[config.mk]
export PLATFORM = ihp-sg13g2
export DESIGN_NAME = ctrl_bubble_stage
export DESIGN_NICKNAME = d
export VERILOG_FILES = /design/src/rtl/ctrl_bubble_stage.sv
export SDC_FILE = /design/constraint.sdc
export NUM_CORES = 1
export LEC_CHECK = 0
export BUFFER_PORTS_ARGS = -buffer_cell sg13g2_buf_2
export CELL_PAD_IN_SITES_DETAIL_PLACEMENT = 1
export CELL_PAD_IN_SITES_GLOBAL_PLACEMENT = 1
export CORE_MARGIN = 20
export CORE_UTILIZATION = 34
export DETAILED_ROUTE_END_ITERATION = 8
export PLACE_DENSITY_LB_ADDON = 0.1
export SLEW_MARGIN = 20
export SYNTH_ARGS = -nofsm -noshare
export SYNTH_HDL_FRONTEND = slang
export SYNTH_SLANG_ARGS = --single-unit
[constraint.sdc]
create_clock -name clk_i -period 0.9 [get_ports clk_i]
set_input_delay 0.045 -clock clk_i [delete_from_list [all_inputs] [get_ports clk_i]]
set_output_delay 0.045 -clock clk_i [all_outputs]
set_load 0.01 [all_outputs]
[src/rtl/ctrl_bubble_stage.sv]
// ID/EX control-field register: passes packed WB/MEM/EX control through one
// register stage, or substitutes zeroed bubbles for hazards, counted bubble runs and flushes.
module ctrl_bubble_stage #(
  parameter int unsigned WB_W  = 2,
  parameter int unsigned MEM_W = 2,
  parameter int unsigned EX_W  = 4,
  parameter int unsigned CNT_W = 3
) (
  input  logic                        clk_i,
  input  logic                        rst_i,
  input  logic [WB_W+MEM_W+EX_W-1:0]  ctrl_i,
  input  logic                        valid_i,
  input  logic                        hd_i,
  input  logic                        bubble_req_i,
  input  logic [CNT_W-1:0]            bubble_n_i,
  input  logic                        stall_i,
  input  logic                        flush_i,
  output logic [WB_W-1:0]             wb_o,
  output logic [MEM_W-1:0]            mem_o,
  output logic [EX_W-1:0]             ex_o,
  output logic                        valid_o,
  output logic                        bubble_o,
  output logic                        busy_o,
  output logic [CNT_W-1:0]            bubble_cnt_o
);

  localparam int unsigned CTRL_W = WB_W + MEM_W + EX_W;

  typedef enum logic {
    RUN,
    BUBBLE
  } state_t;

  state_t           state_q, state_d;
  logic [CNT_W-1:0] cnt_q, cnt_d;
  logic             flush_pend_q;
  logic             load_bubble;
  logic             flush_eff;
  logic             req_eff;

  logic [WB_W-1:0]  wb_q;
  logic [MEM_W-1:0] mem_q;
  logic [EX_W-1:0]  ex_q;
  logic             valid_q;
  logic             bubble_q;

  // A flush seen during a stall is remembered so the first advancing edge honours it.
  always_ff @(posedge clk_i) begin
    if (rst_i) begin
      state_q      <= RUN;
      cnt_q        <= '0;
      flush_pend_q <= 1'b0;
      wb_q         <= '0;
      mem_q        <= '0;
      ex_q         <= '0;
      valid_q      <= 1'b0;
      bubble_q     <= 1'b0;
    end else if (stall_i) begin
      flush_pend_q <= flush_pend_q | flush_i;
    end else begin
      state_q      <= state_d;
      cnt_q        <= cnt_d;
      flush_pend_q <= 1'b0;
      if (load_bubble) begin
        wb_q     <= '0;
        mem_q    <= '0;
        ex_q     <= '0;
        valid_q  <= 1'b0;
        bubble_q <= 1'b1;
      end else begin
        wb_q     <= ctrl_i[CTRL_W-1 -: WB_W];
        mem_q    <= ctrl_i[EX_W+MEM_W-1 -: MEM_W];
        ex_q     <= ctrl_i[EX_W-1:0];
        valid_q  <= valid_i;
        bubble_q <= 1'b0;
      end
    end
  end

  always_comb begin
    state_d     = state_q;
    cnt_d       = cnt_q;
    load_bubble = 1'b0;
    flush_eff   = flush_i | flush_pend_q;
    req_eff     = bubble_req_i && (bubble_n_i != '0);
    if (flush_eff) begin
      load_bubble = 1'b1;
      cnt_d       = '0;
      state_d     = RUN;
    end else if (state_q == BUBBLE) begin
      load_bubble = 1'b1;
      if (cnt_q != '0) begin
        cnt_d = cnt_q - CNT_W'(1);
      end
      if (cnt_q <= CNT_W'(1)) begin
        state_d = RUN;
      end
    end else if (req_eff) begin
      load_bubble = 1'b1;
      cnt_d       = bubble_n_i - CNT_W'(1);
      state_d     = (bubble_n_i > CNT_W'(1)) ? BUBBLE : RUN;
    end else if (hd_i) begin
      load_bubble = 1'b1;
    end
  end

  always_comb begin
    wb_o         = wb_q;
    mem_o        = mem_q;
    ex_o         = ex_q;
    valid_o      = valid_q;
    bubble_o     = bubble_q;
    busy_o       = (state_q == BUBBLE);
    bubble_cnt_o = cnt_q;
  end

endmodule

# Word level (Yosys, flattened, before mapping)
# Cells that the tools add are included.
# word_totals
ff_bits,15
latchBits,0
ram_bits,0
mem_bits_ro,0
input_bits,18
out_inout_bits,14
mem_count,0
# op_classes
addsub,2
n_mul,0
div,0
order_cmp,2
n_eq_ne,1
shifts,0
n_mux,18
bitwise_logic,2
n_reduce_logical,6
# ops
op,count
$mux W3,4
$mux W1,11
$reduce_bool A3 Y1,3
$sub A3 B1 Y3 const B,2
$mux W2,2
$mux W4,1
$gt A3 B1 Y1 const B,1
$le A3 B1 Y1 const B,1
$ne A3 B1 Y1 const B,1
$reduce_and A3 Y1,1
$reduce_or A2 Y1,1
$logic_and A1 B1 Y1,1
$not A1 Y1,1
$or A1 B1 Y1,1

# Depth between registers and ports, before layout
# Gate-level depths: netlist of the first run.
# depth
ltp_word,6
depth_mapped,6

# Worst setup path before layout of the first run
# No wires, ideal clock.
# synth_timing
path_kind,register to register
start,"reg state_q, in the netlist busy_o"
end,"reg ex_q[0], in the netlist ex_o[0]"
arrival_ps,824
required_ps,773
path_slack_ps,-51
stages_incl_launch_ff,6
path_buffers,2
synth_period_minus_slack_ps,951
cell_sequence,dfrbpq_1 buf_1 or3_1 or4_1 buf_4 o21ai_1
# synth_between
elab_chain_cells,3
# synth_lines
element,line_no,source
from (decl),34,"state_t state_q, state_d;"
from (signal assigned),61,state_q <= state_d;
$mux W1,90,end else if (state_q == BUBBLE) begin
$mux W1,86,if (flush_eff) begin
$mux W4,64,if (load_bubble) begin
to (signal assigned),73,ex_q <= ctrl_i[EX_W-1:0];
to (decl),43,logic [EX_W-1:0] ex_q;
# No other way between the ends.
# A chain may end at the register's enable or synchronous reset.

# Worst setup path after layout of the first run
# layout_timing
start,reg flush_pend_q
end,"reg wb_q[0], in the netlist wb_o[0]"
# layout_between
elab_chain_cells,3
# layout_lines
element,line_no,source
from (decl),36,logic flush_pend_q;
from (signal assigned),59,flush_pend_q <= flush_pend_q | flush_i;
$or A1 B1 Y1,84,flush_eff = flush_i | flush_pend_q;
$mux W1,86,
$mux W2,64,
to (signal assigned),71,wb_q <= ctrl_i[CTRL_W-1 -: WB_W];
to (decl),41,logic [WB_W-1:0] wb_q;
# No other way between the ends.

==> metrics.txt, run 1 <==
status=finished with violations; failing checks=setup timing; crit path launch type=flip-flop; Synth warnings=1; DR DRC count=0; Place WS=-28.7 ps; Final Setup Violations=9; CP required=roughly 960 ps; slew margin rel.=90.8%; WP data arrival=990 ps; Area after DPL=0.00190 mm²; Pwr Density=approximately 660 mW/mm²; layout cell share with drive strength beyond 1=29.6%; routed len/inst=between 20 and 25 µm; final setup margin=-33.8 ps; Bufs on Longest Clock Path=2; most frequent cells in the layout=buf_2, o21ai_1, tiehi, dfrbpq_1, inv_1; drt pass-1 iters=4; CTS tree=built; Setup crit end kind=flip-flop; antenna violations before repair=0; clock sinks=15; Cell variety after synth=23; R2R Setup Slk=-30 ps; max-fanout violation count=0; register area share after synthesis=50.6%; final hold vios=0; 1st-iter DRT viols=16; Row Count=16; Tcrit/Tclk final=104%; port bufs=31; die height=around 110 µm; post-synth design cell area=about 0.0015 mm²; Cells after Synth=97; Skew-Pair Late Insertion Delay=between 150 and 200 ps; grt ovf=0; vias per cell=approximately 5.0; DRT Metal2 WL=2220 µm; Power, Total=about 1.4 mW; crit path cell chain=or2_1 > or3_1 > or4_1 > buf_8 > o21ai_1; Tmin final=934 ps; total die area=roughly 0.011 mm²; Initial Utilization=a little under two fifths; Hold EP=ex_o[1]; Max Slew Vio Count=0; Metal4 routed WL=17 µm; commonest non-fill, non-tap cell in the layout=buf_2; reg2reg end=wb_o[0]; core area=a little under 0.004 mm²; Total Wirelength=~3700 µm; WS Path Type=reg2reg; hold buffers post-CTS=0; Peak Freq=between 1000 and 1500 MHz; CTS H-tree depth=2; Post-DP HPWL=2860 µm; Synth Flop Type=dfrbpq_1; Worst path slowest cell=or4_1; Critical R2R Launch=flush_pend_q; largest net degree at the start of global routing=9; RSZ-0062 raised after global routing=true; GPL Wtd Cong=between 0.4 and 0.5; Worst Hold Launch=ctrl_i[1]; P&R area growth vs syn=40.1%; Worst-path clk slew=approximately 50 ps; R2R depth=5; ANT nets after route=0; global router's overall resource usage=under 10%; Max Cap Violations=0; first-pass GRT wire length=approximately 5500 µm; Fillers=295; critical path's largest stage delay=around 190 ps; # Taps=0; CTS root buf=buf_2; wire length on Metal3=~1500 µm; slew at the pin with the worst max-slew slack=about 230 ps; number of global-route vias before repair=slightly below 900; Antenna Cells=0; multi-input logic area=~640 µm²; Leak=roughly 110 nW; critical path fanouts, max=8; CTS Buf Count=5; design area=0.00204 mm²; Clock Skews=slightly above 8 ps; sequential cell area=737 µm²; Peak VDD IR=around 0.005 V; Min-Delay Path Depth=3; vias=slightly below 800; Die W=between 100 and 150 µm; Ports=32; Util after Layout=51.9%; syn_area_per_cell=between 10 and 15 µm²; HP Class=in2reg; Yosys reg bits=15; Final #Nets=between 150 and 200
area by class of cell:
type / instances / share of cell area [%]
tie cells: 15 / 5.35
multi-input cells: 64 / 31.5
clock buffers: 5 / 2.23
repair buffers: 47 / 21.3
clock inverters: 1 / 0.267
inverters: 12 / 3.21
flip-flops and latches: 15 / 36.2
where the power goes:
part           switching [mW]  internal [mW]  total [mW]
Clock                   0.165          0.113       0.278
Sequential            0.00775          0.918       0.925
Combinational          0.0782         0.0704       0.149
repair_timing:
item / CTS / global route
gates resized for setup: 1 / 10
setup endpoints to repair: 9 / 13
pin swaps: 1 / 3
setup buffers: 2 / 2
layer usage:
metal	track usage [%]	part of all wire, %
Metal2	12.2	60
Metal3	7.44	40
Metal4	0	0.46
Metal5	0	0
cell usage after synthesis, types with 2 or more instances:
cell	n	share of area (%)
dfrbpq_1	15	51
nor4_1	2	1.5
and2_1	3	1.9
nor3_1	5	3.1
nand2_1	12	6.0
inv_1	12	4.5
nor2b_1	5	3.1
or3_1	2	1.7
nand3_1	3	1.9
nor2_1	4	2.0
a221oi_1	2	2.0
a21oi_1	3	1.9
o21ai_1	15	9.4
buf_1	3	1.5
or2_1	2	1.2
buf_4	2	2.0
worst max-delay path by stage:
stage | startpoint | depth (start not counted) | end | slack [ps]
finish | flush_pend_q | 5 | wb_o[0] | -30
global route | flush_pend_q | 5 | wb_o[0] | -100
CTS | flush_pend_q | 5 | wb_o[0] | -40
detailed placement | flush_pend_q | 5 | ex_o[0] | -30
global placement | flush_pend_q | 5 | ex_o[2] | 2
floorplan | flush_pend_q | 6 | ex_o[0] | -50
sequential cells by signal (all words and copies together), names as in the netlist:
register / flops
bubble_cnt_o: 3
bubble_o: 1
busy_o: 1
ex_o: 4
flush_pend_q: 1
mem_o: 2
valid_o: 1
wb_o: 2
metrics by stage:
step	instances	hold slack, ps	setup TNS (ps)
after detailed placement	151	222	-113
after floorplan	111	97.7	-410
after global placement	151	218	0
after CTS	159	22.8	-182
after global routing	159	8.73	-814
final	159	30.4	-171
cell families (layout without fill, tap and decap cells):
family	count (synthesis)	after routing	share of synthesized area [%]
DFF	15	15	50.6
buffers and inverters	17	65	7.99
muxes	1	1	1.25
AOI/OAI and AO/OA	22	22	14.9
and+or+nand+nor	41	41	24.8
other	1	15	0.499
critical path, delay by kind of cell, from the launching register on:
family | cells | cell delay [ps]
buf+inv | 1 | 100
simple gates | 3 | 430
compound gates | 1 | 90
flops | 1 | 180
No activity file was read; power rests on OpenSTA's default activity.
==> run 2, diff against run 1 <==
--- a/config.mk
+++ b/config.mk
@@ -6,12 +6,14 @@
 export NUM_CORES = 1
 export LEC_CHECK = 0
 export BUFFER_PORTS_ARGS = -buffer_cell sg13g2_buf_2
+export CAP_MARGIN = 20
 export CELL_PAD_IN_SITES_DETAIL_PLACEMENT = 1
 export CELL_PAD_IN_SITES_GLOBAL_PLACEMENT = 1
 export CORE_MARGIN = 20
 export CORE_UTILIZATION = 34
 export DETAILED_ROUTE_END_ITERATION = 8
 export PLACE_DENSITY_LB_ADDON = 0.1
+export RECOVER_POWER = 100
 export SLEW_MARGIN = 20
 export SYNTH_ARGS = -nofsm -noshare
 export SYNTH_HDL_FRONTEND = slang
==> metrics.txt, run 2 (synthesis gave the netlist of run 1 again) <==
status=finished with violations (unchanged); failing checks=setup timing (unchanged); largest net degree at the start of global routing=9 (unchanged); CTS root buf=buf_2 (unchanged); CTS tree=built (unchanged); global router's overall resource usage=4.75% (unchanged); final hold vios=0 (unchanged); Min-Delay Path Depth=3 (unchanged); Antenna Cells=0 (unchanged); grt ovf=0 (unchanged); Clock Skews=8.60 ps (was 8.12 ps); CTS Buf Count=5 (unchanged); CP Depth=5 (unchanged); die height=105 µm (unchanged); core area=0.00392 mm² (unchanged); wire length on Metal3=1500 µm (was 1470 µm); crit path launch type=flip-flop (unchanged); Critical R2R Launch=flush_pend_q (unchanged); DRT Metal2 WL=2220 µm (about the same); P&R area growth vs syn=36.8% (was 40.1%); CP required=960 ps (about the same); Leak=112 nW (was 111 nW); vias per cell=5.04 (was 4.96); Post-DP HPWL=2860 µm (unchanged); Peak VDD IR=0.00804 V (was 0.00508 V); Worst path top cell family by delay=simple AND/OR/NAND/NOR gates (unchanged); Ports=32 (unchanged); crit path launch=flush_pend_q (unchanged); Tmin final=928 ps (was 934 ps); critical path fanouts, max=8 (unchanged); ANT nets after route=0 (unchanged); Tcrit/Tclk final=103% (was 104%); HP Class=in2reg (unchanged); uppermost routed layer=Metal4 (unchanged); 1st-iter DRT viols=22 (was 16); port bufs=31 (unchanged); critical path's largest stage delay=190 ps (about the same); Buf/Inv on CP=1 (unchanged); total die area=0.0111 mm² (unchanged); Initial Utilization=37.1% (unchanged); Area after DPL=0.00190 mm² (unchanged); Peak Freq=1080 MHz (was 1070 MHz); clock sinks=15 (unchanged); Worst path slowest cell=or4_1 (unchanged); routed len/inst=23.5 µm (was 23.4 µm); design area=0.00199 mm² (was 0.00204 mm²); RSZ-0062 raised after global routing=true (unchanged); R2R depth=5 (unchanged); Pwr Density=677 mW/mm² (was 664 mW/mm²); antenna violations before repair=0 (unchanged); Die W=105 µm (unchanged); drt pass-1 iters=4 (unchanged); Util after Layout=50.7% (was 51.9%); R2R Setup Slk=-30 ps (about the same); crit path cell chain=or2_1 > or3_1 > or4_1 > buf_8 > o21ai_1 (unchanged); Row Count=16 (unchanged); commonest non-fill, non-tap cell in the layout=buf_1 (was buf_2); Bufs on Longest Clock Path=2 (unchanged); Worst setup endpoint=wb_o[0] (unchanged); Metal4 routed WL=8 µm (was 17 µm); WP data arrival=990 ps (about the same); Power, Total=1.35 mW (about the same); Final #Nets=178 (unchanged); most frequent cells in the layout=buf_1, buf_2, o21ai_1, tiehi, dfrbpq_1 (was buf_2, o21ai_1, tiehi, dfrbpq_1, inv_1); vias=801 (was 788); reg2reg end=wb_o[0] (unchanged); Skew-Pair Late Insertion Delay=190 ps (about the same); first-pass GRT wire length=5520 µm (unchanged); Setup crit end kind=flip-flop (unchanged); setup TNS=-133 ps (was -171 ps); Max Cap Violations=0 (unchanged); DR DRC count=0 (unchanged); WS Path Type=reg2reg (unchanged); Final Setup Violations=9 (unchanged); Total Wirelength=3730 µm (was 3710 µm); CTS H-tree depth=2 (unchanged); layout cell share with drive strength beyond 1=20.1% (was 29.6%); GPL Wtd Cong=0.498 (unchanged); # Taps=0 (unchanged); number of global-route vias before repair=868 (unchanged); slew margin rel.=91.0% (was 90.8%); Worst-path clk slew=50 ps (about the same); slew at the pin with the worst max-slew slack=227 ps (was 231 ps); max reg flops=4 (unchanged); Max Slew Vio Count=0 (unchanged); final setup margin=-28.1 ps (was -33.8 ps); max-fanout violation count=0 (unchanged)
==> run 2: what timing repair did <==
action	4_1_cts	5_1_grt
endpoints found under the setup margin	9	13
resized for setup	1	10
setup buffers	2	2
hold buffers	0	0
pin swaps	1	3
==> run 2: final cells by class <==
cell class              count  area (µm²)
clock buffers               5        45.4
clock inverters             1        5.44
fillers                   298        1930
inverters                  12        65.3
multi-input cells          64         633
flip-flops and latches     15         737
tie cells                  15         109
repair buffers             47         394
==> run 2: metrics by stage <==
step                setup WS (ps)  hold WS (ps)  std cells
floorplan                   -45.6          97.7        111
global placement             1.77           218        151
detailed placement          -28.7           222        151
CTS                         -35.3          22.8        159
global route                 -104          8.73        159
finish                      -28.1          30.6        159
==> run 2: power breakdown <==
group          internal (mW)  switching [mW]
clock                  0.113           0.168
sequential             0.917         0.00763
combinational         0.0632          0.0767
total                   1.09           0.252
==> run 2: how the worst min path moves through the flow <==
stage                    from         endpoint  slack (ps)
floorplan               rst_i  bubble_cnt_o[1]         100
global placement    ctrl_i[1]          ex_o[1]         220
detailed placement  ctrl_i[1]          ex_o[1]         220
CTS                 ctrl_i[4]         mem_o[0]          20
global route        ctrl_i[4]         mem_o[0]           9
finish              ctrl_i[5]         mem_o[1]          30
==> run 2: worst min-delay path, cell delays in order <==
cell and delay (ps):
buf_2 60, inv_1 30, o21ai_1 50
==> run 2: layer usage <==
| layer | track usage [%] | vias to the layer above |
|---|---|---|
| Metal2 | 12.2 | 355 |
| Metal1 | - | 444 |
| Metal3 | 7.44 | 2 |
| Metal5 | 0 | - |
| Metal4 | 0 | 0 |
==> run 3, diff against run 2 <==
--- a/config.mk
+++ b/config.mk
@@ -14,6 +14,7 @@
 export DETAILED_ROUTE_END_ITERATION = 8
 export PLACE_DENSITY_LB_ADDON = 0.1
 export RECOVER_POWER = 100
+export REMOVE_ABC_BUFFERS = 1
 export SLEW_MARGIN = 20
 export SYNTH_ARGS = -nofsm -noshare
 export SYNTH_HDL_FRONTEND = slang
==> metrics.txt, run 3 (synthesis gave the netlist of run 1 again) <==
Setup crit end kind=flip-flop (unchanged); crit path launch type=flip-flop (unchanged); Antenna Cells=0 (unchanged); most frequent cells in the layout=buf_2, buf_1, o21ai_1, tiehi (was buf_1, buf_2, o21ai_1, tiehi, dfrbpq_1); final setup margin=-57.2 ps (was -28.1 ps); clock share of power=19.9% (was 20.9%); Power, Total=1.33 mW (was 1.35 mW); # Taps=0 (unchanged); Comb power frac=10.2% (was 10.4%); WS Path Type=reg2reg (unchanged); number of global-route vias before repair=894 (was 868); core area=0.00392 mm² (unchanged); critical path fanouts, max=8 (unchanged); status=finished with violations (unchanged); wire length on Metal3=1430 µm (was 1500 µm); Hold Slack=31.4 ps (was 30.6 ps); fin cells=156 (was 159); CTS Buf Count=5 (unchanged); CTS H-tree depth=2 (unchanged); routed len/inst=22.2 µm (was 23.5 µm); grt ovf=0 (unchanged); sw frac=17.5% (was 18.7%); layout cell share with drive strength beyond 1=20.5% (was 20.1%); CTS root buf=buf_2 (unchanged); largest net degree at the start of global routing=9 (unchanged); Post-DP HPWL=2860 µm (about the same); Place WS=-59.8 ps (was -28.7 ps); ANT nets after route=0 (unchanged); Row Count=16 (unchanged); first-pass GRT wire length=5510 µm (was 5520 µm); Tmin final=957 ps (was 928 ps); Clock Skews=3.19 ps (was 8.60 ps); Pwr Density=674 mW/mm² (was 677 mW/mm²); slew at the pin with the worst max-slew slack=147 ps (was 227 ps); P&R area growth vs syn=35.3% (was 36.8%); Initial Utilization=37.1% (unchanged); sw power=0.232 mW (was 0.252 mW); GPL Wtd Cong=0.493 (was 0.498); Die W=105 µm (unchanged); Bufs on Longest Clock Path=2 (unchanged); final hold vios=0 (unchanged); drt pass-1 iters=4 (unchanged); HP Class=in2reg (unchanged); die height=105 µm (unchanged); Ports=32 (unchanged); antenna violations before repair=0 (unchanged); R2R depth=5 (unchanged); Total Wirelength=3460 µm (was 3730 µm); Tcrit/Tclk final=106% (was 103%); slew margin rel.=94.2% (was 91.0%); Area after DPL=0.00188 mm² (was 0.00190 mm²); part of the power in registers=69.9% (was 68.7%); Peak Freq=1040 MHz (was 1080 MHz); Max Cap Violations=0 (unchanged); Skew-Pair Late Insertion Delay=180 ps (was 190 ps); dpl cells=149 (was 151); vias per cell=5.02 (was 5.04); Final Setup Violations=9 (unchanged); Metal4 routed WL=30 µm (was 8 µm); global router's overall resource usage=4.75% (unchanged); max-fanout violation count=0 (unchanged); Leak=112 nW (about the same); max reg flops=4 (unchanged); Final #Nets=175 (was 178); CP required=950 ps (was 960 ps); CTS tree=built (unchanged); Int Power=1.09 mW (about the same); Peak VDD IR=0.0113 V (was 0.00804 V); R2R Setup Slk=-60 ps (was -30 ps); Min-Delay Path Depth=3 (unchanged); WP data arrival=1010 ps (was 990 ps); 1st-iter DRT viols=47 (was 22); DR DRC count=0 (unchanged); total die area=0.0111 mm² (unchanged); RSZ-0062 raised after global routing=true (unchanged); Worst-path clk slew=50 ps (about the same); clock sinks=15 (unchanged); design area=0.00197 mm² (was 0.00199 mm²); DRT Metal2 WL=2000 µm (was 2220 µm); failing checks=setup timing (unchanged); vias=783 (was 801); port bufs=31 (unchanged); Max Slew Vio Count=0 (unchanged)
-- run 3: cell types whose count changed in the layout (fill, tap and decap cells not counted), sizes merged --
cell and delta:
buf -3
-- run 3: worst paths after layout --
| kind | start | to |
|---|---|---|
| setup reg to reg | flush_pend_q | ex_o[2] |
| hold / removal | ctrl_i[7] | wb_o[1] |
| hold reg to reg | mem_o[1] | mem_o[1] |
| setup / recovery | flush_pend_q | ex_o[2] |
-- run 3: area by class of cell --
cell class	count	area, µm²
Clock buffer	5	45.4
Clock inverter	1	5.44
Fill cell	307	1950
Inverter	12	65.3
Multi-Input combinational cell	64	633
Sequential cell	15	738
Tie cell	15	109
Timing Repair Buffer	44	370
-- run 3: routing by layer --
metal   vias up  track usage (%)  part of all wire (%)
Metal1      438                -                     -
Metal2      337             12.4                    58
Metal3        8             7.27                    41
Metal4        0                0                  0.87
Metal5        -                0                     0
-- run 3: worst max-delay path, stage by stage (launching register included) --
cell and delay [ps]:
dfrbpq_2 190, or2_1 110, or3_1 140, or4_1 190, buf_8 100, o21ai_1 90
-- run 3: stage by stage --
| stage | setup TNS [ps] | util (%) |
|---|---|---|
| 2_1_floorplan | -492 | - |
| 3_3_place_gp | -7.38 | 48.0 |
| 3_5_place_dp | -308 | 48.0 |
| 4_1_cts | -403 | 49.9 |
| 5_1_grt | -983 | 50.2 |
| 6_report | -337 | 50.2 |
-- run 3: power groups by stage --
stage	sequential (mW)	clock (mW)	combinational (mW)
2_1_floorplan	0.941	0	0.0542
3_3_place_gp	0.938	0	0.126
3_5_place_dp	0.938	0	0.130
4_1_cts	0.925	0.274	0.133
5_1_grt	0.926	0.307	0.153
6_report	0.927	0.264	0.135
-- run 3: timing repair --
item                       CTS  global route
pin swaps                    2             4
setup buffers                2             1
gates resized for setup      1             8
hold buffers                 0             0
setup endpoints to repair   10            14
